**src/rtl/vend_pkg.sv**
```systemverilog
// rtl/vend_pkg.sv - shared types, coin encodings and helpers for the vending controller
package vend_pkg;

  localparam int DEF_CREDIT_W = 4;

  typedef enum logic [1:0] {
    IDLE     = 2'd0,
    CREDIT   = 2'd1,
    DISPENSE = 2'd2,
    CHANGE   = 2'd3
  } state_t;

  localparam logic [1:0] COIN_NONE = 2'b00;
  localparam logic [1:0] COIN_1    = 2'b01;
  localparam logic [1:0] COIN_2    = 2'b10;

  // Invalid encodings map to zero so callers can treat "no value" as a reject.
  function automatic logic [DEF_CREDIT_W-1:0] coin_value(input logic [1:0] cv);
    case (cv)
      COIN_1:  return DEF_CREDIT_W'(1);
      COIN_2:  return DEF_CREDIT_W'(2);
      default: return '0;
    endcase
  endfunction

endpackage

```
**src/rtl/vend_timeout_ctr.sv**
```systemverilog
// rtl/vend_timeout_ctr.sv - loadable idle up-counter with terminal-count flag
module vend_timeout_ctr #(
  parameter  int TIMEOUT_CYC = 1000,
  localparam int CNT_W       = (TIMEOUT_CYC > 1) ? $clog2(TIMEOUT_CYC) : 1
) (
  input  logic             clk,
  input  logic             rst,
  input  logic             clr,
  input  logic             load,
  input  logic [CNT_W-1:0] load_val,
  input  logic             en,
  output logic             tc
);

  logic [CNT_W-1:0] count;

  assign tc = (count == CNT_W'(TIMEOUT_CYC - 1));

  // Holds at terminal count so a stalled consumer never sees it wrap back to zero.
  always_ff @(posedge clk) begin
    if (rst || clr) begin
      count <= '0;
    end else if (load) begin
      count <= load_val;
    end else if (en && !tc) begin
      count <= count + 1'b1;
    end
  end

endmodule

```
**src/rtl/vend_controller.sv**
```systemverilog
// rtl/vend_controller.sv - multi-product vending sequencer: credit, select, dispense, change
module vend_controller
  import vend_pkg::*;
#(
  parameter  int                           NUM_PROD    = 4,
  parameter  int                           CREDIT_W    = 4,
  parameter  int                           MAX_CREDIT  = 9,
  parameter  logic [NUM_PROD*CREDIT_W-1:0] PRICES      = {4'd5, 4'd4, 4'd3, 4'd2},
  parameter  int                           TIMEOUT_CYC = 1000,
  localparam int                           SEL_W       = (NUM_PROD > 1) ? $clog2(NUM_PROD) : 1
) (
  input  logic                clk,
  input  logic                rst,
  input  logic                coin_valid,
  input  logic [1:0]          coin_val,
  output logic                coin_reject,
  input  logic                sel_valid,
  input  logic [SEL_W-1:0]    sel_id,
  input  logic                cancel,
  input  logic [NUM_PROD-1:0] stock_empty,
  output logic                sel_error,
  output logic                disp_req,
  output logic [SEL_W-1:0]    disp_id,
  input  logic                disp_ack,
  output logic                change_req,
  input  logic                change_ack,
  output logic [CREDIT_W-1:0] credit,
  output logic                busy
);

  if (MAX_CREDIT >= (1 << CREDIT_W)) begin : g_credit_range_check
    $error("MAX_CREDIT does not fit in CREDIT_W bits");
  end

  state_t              state_q, state_d;
  logic [CREDIT_W-1:0] credit_q, credit_d;
  logic [SEL_W-1:0]    disp_id_q, disp_id_d;
  logic                coin_reject_q, coin_reject_d;
  logic                sel_error_q, sel_error_d;
  logic                to_load, to_tc;

  logic [CREDIT_W:0]   coin_amt, coin_sum;
  logic                coin_ok;
  logic [CREDIT_W-1:0] price;
  logic                sel_ok;

  // One extra bit on the sum keeps the ceiling compare free of wrap-around.
  assign coin_amt = (CREDIT_W+1)'(coin_value(coin_val));
  assign coin_sum = {1'b0, credit_q} + coin_amt;
  assign coin_ok  = (coin_amt != '0) && (coin_sum <= (CREDIT_W+1)'(MAX_CREDIT));
  assign price    = PRICES[sel_id*CREDIT_W +: CREDIT_W];
  assign sel_ok   = !stock_empty[sel_id] && (credit_q >= price);

  vend_timeout_ctr #(
    .TIMEOUT_CYC(TIMEOUT_CYC)
  ) u_timeout (
    .clk     (clk),
    .rst     (rst),
    .clr     (state_q != CREDIT),
    .load    (to_load),
    .load_val('0),
    .en      (state_q == CREDIT),
    .tc      (to_tc)
  );

  always_ff @(posedge clk) begin
    if (rst) begin
      state_q       <= IDLE;
      credit_q      <= '0;
      disp_id_q     <= '0;
      coin_reject_q <= 1'b0;
      sel_error_q   <= 1'b0;
    end else begin
      state_q       <= state_d;
      credit_q      <= credit_d;
      disp_id_q     <= disp_id_d;
      coin_reject_q <= coin_reject_d;
      sel_error_q   <= sel_error_d;
    end
  end

  always_comb begin
    state_d       = state_q;
    credit_d      = credit_q;
    disp_id_d     = disp_id_q;
    coin_reject_d = 1'b0;
    sel_error_d   = 1'b0;
    to_load       = 1'b0;
    case (state_q)
      IDLE: begin
        sel_error_d = sel_valid;
        if (coin_valid) begin
          if (coin_ok) begin
            credit_d = coin_sum[CREDIT_W-1:0];
            state_d  = CREDIT;
            to_load  = 1'b1;
          end else begin
            coin_reject_d = 1'b1;
          end
        end
      end
      CREDIT: begin
        // Timeout is an implicit cancel; both outrank selection, which outranks coins.
        if ((cancel && credit_q != '0) || to_tc) begin
          state_d       = CHANGE;
          coin_reject_d = coin_valid;
        end else if (sel_valid && sel_ok) begin
          credit_d      = credit_q - price;
          disp_id_d     = sel_id;
          state_d       = DISPENSE;
          coin_reject_d = coin_valid;
        end else begin
          if (sel_valid) begin
            sel_error_d = 1'b1;
            to_load     = 1'b1;
          end
          if (coin_valid) begin
            if (coin_ok) begin
              credit_d = coin_sum[CREDIT_W-1:0];
              to_load  = 1'b1;
            end else begin
              coin_reject_d = 1'b1;
            end
          end
        end
      end
      DISPENSE: begin
        coin_reject_d = coin_valid;
        if (disp_ack) begin
          state_d = (credit_q != '0) ? CHANGE : IDLE;
        end
      end
      CHANGE: begin
        coin_reject_d = coin_valid;
        if (change_ack) begin
          credit_d = credit_q - 1'b1;
          if (credit_q == CREDIT_W'(1)) begin
            state_d = IDLE;
          end
        end
      end
      default: state_d = IDLE;
    endcase
  end

  assign coin_reject = coin_reject_q;
  assign sel_error   = sel_error_q;
  assign disp_req    = (state_q == DISPENSE);
  assign disp_id     = disp_id_q;
  assign change_req  = (state_q == CHANGE) && (credit_q != '0);
  assign credit      = credit_q;
  assign busy        = (state_q == DISPENSE) || (state_q == CHANGE);

endmodule
```
**config.mk**
```make
export PLATFORM = ihp-sg13g2
export DESIGN_NAME = vend_controller
export DESIGN_NICKNAME = d
export VERILOG_FILES = /design/src/rtl/vend_pkg.sv /design/src/rtl/vend_timeout_ctr.sv /design/src/rtl/vend_controller.sv
export SDC_FILE = /design/constraint.sdc
export NUM_CORES = 1
export LEC_CHECK = 0
export ABC_CLOCK_PERIOD_IN_PS = 1740
export BUFFER_PORTS_ARGS = -buffer_cell sg13g2_buf_2
export CAP_MARGIN = 0
export CORE_MARGIN = 20
export CORE_UTILIZATION = 40
export DETAILED_ROUTE_END_ITERATION = 16
export HOLD_SLACK_MARGIN = 0.05
export SLEW_MARGIN = 10
export SYNTH_ARGS = -nofsm -noshare
export SYNTH_HDL_FRONTEND = slang
export SYNTH_SLANG_ARGS = --single-unit
```
**constraint.sdc**
```tcl
create_clock -name clk -period 1.74 [get_ports clk]
set_clock_uncertainty 0.05 [all_clocks]
set_input_delay 0.174 -clock clk [delete_from_list [all_inputs] [get_ports clk]]
set_output_delay 0.174 -clock clk [all_outputs]
set_load 0.05 [all_outputs]
```
==> flow_metrics.env <==
export IMPL_status="complete, no violations"
export IMPL_drtAntennaViolNets=0
export IMPL_drive_above_1_share_pct=14.8
export IMPL_ctsResizeCount=0
export IMPL_wl_mm=5.14
export IMPL_cts_root_buf="buf_4"
export IMPL_pre_cts_slack_ns=0.170
export IMPL_hold_depth=2
export IMPL_first_global_vias=1442
export IMPL_rrSetupSlack_ns=0.26
export IMPL_pin_count=26
export IMPL_initial_core_util_pct=43.0
export IMPL_cts_buffers=5
export IMPL_cp_data_required_time_ns=1.75
export IMPL_syn_to_final_growth_pct=17.4
export IMPL_cts_path_max_buffers=2
export IMPL_cts_hold_buf=0
export IMPL_taps=0
export IMPL_final_nets=254
export IMPL_p_clk_share_pct=20.4
export IMPL_fin_setup_tns_ns=0
export IMPL_cts_sinks=20
export IMPL_drv_fanout=0
export IMPL_seq_area_frac_synth_pct=37.4
export IMPL_clk_pin_slew_ns=0.04
export IMPL_ys_ff_latch=20
export IMPL_io_buffers=25
export IMPL_post_cts_setup_buffer_count=0
export IMPL_worstReg2RegStart="u_timeout.count[0]$_SDFFE_PP0P_"
export IMPL_grt_ovfl_total=0
export IMPL_die_area_sq_um=14600
export IMPL_period_needed_ns=1.48
export IMPL_antenna_diode_count=0
export IMPL_grt_util_all_layers_pct=5.17
export IMPL_setup_violations=0
export IMPL_dr_first_iter_drc_count=100
export IMPL_route_vias_total=1403
export IMPL_core_sq_um=6100
export IMPL_syn_avg_cell_area_sq_um=14.3
export IMPL_fp_dieW_microns=121
export IMPL_final_max_slew_viol_count=0
export IMPL_synth_main_ff_cell="dfrbpq_1"
export IMPL_rows=20
export IMPL_drt_vias_per_instance=5.92
export IMPL_first_pass_iters=4
export IMPL_start_kind="flip-flop"
export IMPL_gp_congestion=0.490
export IMPL_powerDensity_nw_per_um2=333
export IMPL_max_stage_delay_ns=0.27
export IMPL_worstPathCellList="and3_2, nand4_1, and2_1, o21ai_1, o21ai_1, buf_1, nor2_1"
export IMPL_tritoncts="done"
export IMPL_wl_per_cell_microns=21.7
export IMPL_drc=0
export IMPL_syn_cell_area_sq_um=2620
export IMPL_die_y_microns=121
export IMPL_seq_power_share_pct=63.0
export IMPL_worst_path_most_repeated_cell="o21ai_1"
export IMPL_yosys_warnings=1
export IMPL_hold_viol_final=0
export IMPL_end_kind="flip-flop"
export IMPL_ys_types=32
export IMPL_worstMarginPinSlew_ns=0.275
export IMPL_hold_path_class="in2reg"
export IMPL_arrival_ns=1.50
export IMPL_dpl_hpwl_mm=4.19
export IMPL_grt_max_degree=9
export IMPL_crit_fanout=7
export IMPL_grt_pass1_wl_mm=8.39
export IMPL_p_comb_share_pct=16.6
export IMPL_p_int_uw=806
export IMPL_rr_worst_depth=7
export IMPL_leakagePower_uw=0.198
export IMPL_synth_cells=183
export IMPL_irDropWorstVdd_mv=5.23
export IMPL_regToRegEndpoint="u_timeout.count[6]$_SDFFE_PP0P_"
export IMPL_crit_slowest_cell="nand4_1"
export IMPL_power_switching_uw=219
export IMPL_maxSlewHeadroom_pct=89.0
export IMPL_cts_htree_levels=2
export IMPL_clock_latency_ns=0.19
export IMPL_swShare_pct=21.3
export IMPL_min_to="sel_error$_SDFF_PP0_"
export IMPL_final_cell_mix="buf_2 (26), dfrbpq_1 (20), tiehi (20)"
export IMPL_fin_crit_sh_pct=85.3
export IMPL_antenna_found_initial=0
export IMPL_final_common_cell="buf_2"
export IMPL_cap_viol_max_count=0
export IMPL_critPathKind="reg2reg"
export IMPL_cp_top_family="simple AND/OR/NAND/NOR gates"
export IMPL_layout_setup_ws_ns=0.256
export IMPL_min_from="sel_valid"
export IMPL_clock_fmax_ghz=0.674
export IMPL_critPathBufInv=1
export IMPL_grt_setup_unrepaired="false"
worst max-delay path by stage:
stage	start	to	slack, ns	cells past startpoint
after floorplan	credit[1]$_SDFFE_PP0P_	credit[3]$_SDFFE_PP0P_	0.39	7
after global placement	sel_id[1]	u_timeout.count[9]$_SDFFE_PP0P_	0.17	8
after detailed placement	sel_id[1]	u_timeout.count[6]$_SDFFE_PP0P_	0.17	8
after CTS	u_timeout.count[0]$_SDFFE_PP0P_	u_timeout.count[6]$_SDFFE_PP0P_	0.23	7
after global routing	credit[2]$_SDFFE_PP0P_	u_timeout.count[6]$_SDFFE_PP0P_	0.10	7
final	u_timeout.count[0]$_SDFFE_PP0P_	u_timeout.count[6]$_SDFFE_PP0P_	0.26	7
cell families (layout without fill, tap and decap cells):
| group | count (synthesis) | in the layout | share of synthesized area (%) |
|---|---|---|---|
| compound gates | 36 | 36 | 14.0 |
| xor+xnor | 15 | 15 | 8.30 |
| buf+inv | 17 | 52 | 4.91 |
| flops | 20 | 20 | 37.4 |
| mux | 4 | 4 | 3.53 |
| other cells | 1 | 20 | 0.277 |
| simple gates | 90 | 90 | 31.6 |
through the flow:
step	instance area [sq um]	instances	hold slack (ns)	utilization [%]	power (uW)
3_5_place_dp	3000	232	0.275	49.3	820
4_1_cts	3080	237	0.101	50.5	1030
3_3_place_gp	3000	232	0.272	49.3	822
6_report	3080	237	0.103	50.5	1030
5_1_grt	3080	237	0.100	50.5	1060
2_1_floorplan	2760	202	0.180	-	769
power by group through the flow:
stage	Sequential [uW]	Clock, uW	Combinational (uW)
2_1_floorplan	660	0	109
3_3_place_gp	653	0	169
3_5_place_dp	653	0	167
4_1_cts	645	216	167
5_1_grt	646	232	185
6_report	645	209	170
metal layers:
metal / share of wire (%) / up-vias / wire (microns) / track usage (%)
Metal1: - / 750 / - / -
Metal2: 50 / 621 / 2590 / 12.4
Metal3: 47 / 32 / 2440 / 8.71
Metal4: 2.1 / 0 / 107 / 0
Metal5: 0 / - / 0 / 0
Yosys cell counts (2+ instances only):
cell type	count	share of area (%)
mux2_1	3	2.1
nand2b_1	6	2.1
dfrbpq_1	20	37
buf_4	2	1.1
nand4_1	7	2.9
buf_1	3	0.83
o21ai_1	15	5.2
or2_1	2	0.69
nor2_1	19	5.3
buf_2	3	1.0
and3_1	5	2.4
nand3_1	10	3.5
nor2b_1	8	2.8
nor4_1	2	0.83
nor3_1	5	1.7
a22oi_1	2	0.83
inv_1	8	1.7
a221oi_1	7	3.9
xor2_1	10	5.5
xnor2_1	5	2.8
a21oi_1	12	4.2
and2_1	8	2.8
nand2_1	12	3.3
cell type report:
cell class,instances,area [sq um]
repair buffers,38,323
fillers,372,3020
clock buffers,5,72.6
flip-flops and latches,20,980
inverters,9,50.8
tie cells,20,145
multi-input cells,145,1510
state kept, by name, summed over array words and instances (netlist names):
signal,cells
credit,4
coin_reject,1
state_q,2
sel_error,1
disp_id,2
u_timeout.count,10
(Power assumes the default switching activity.)
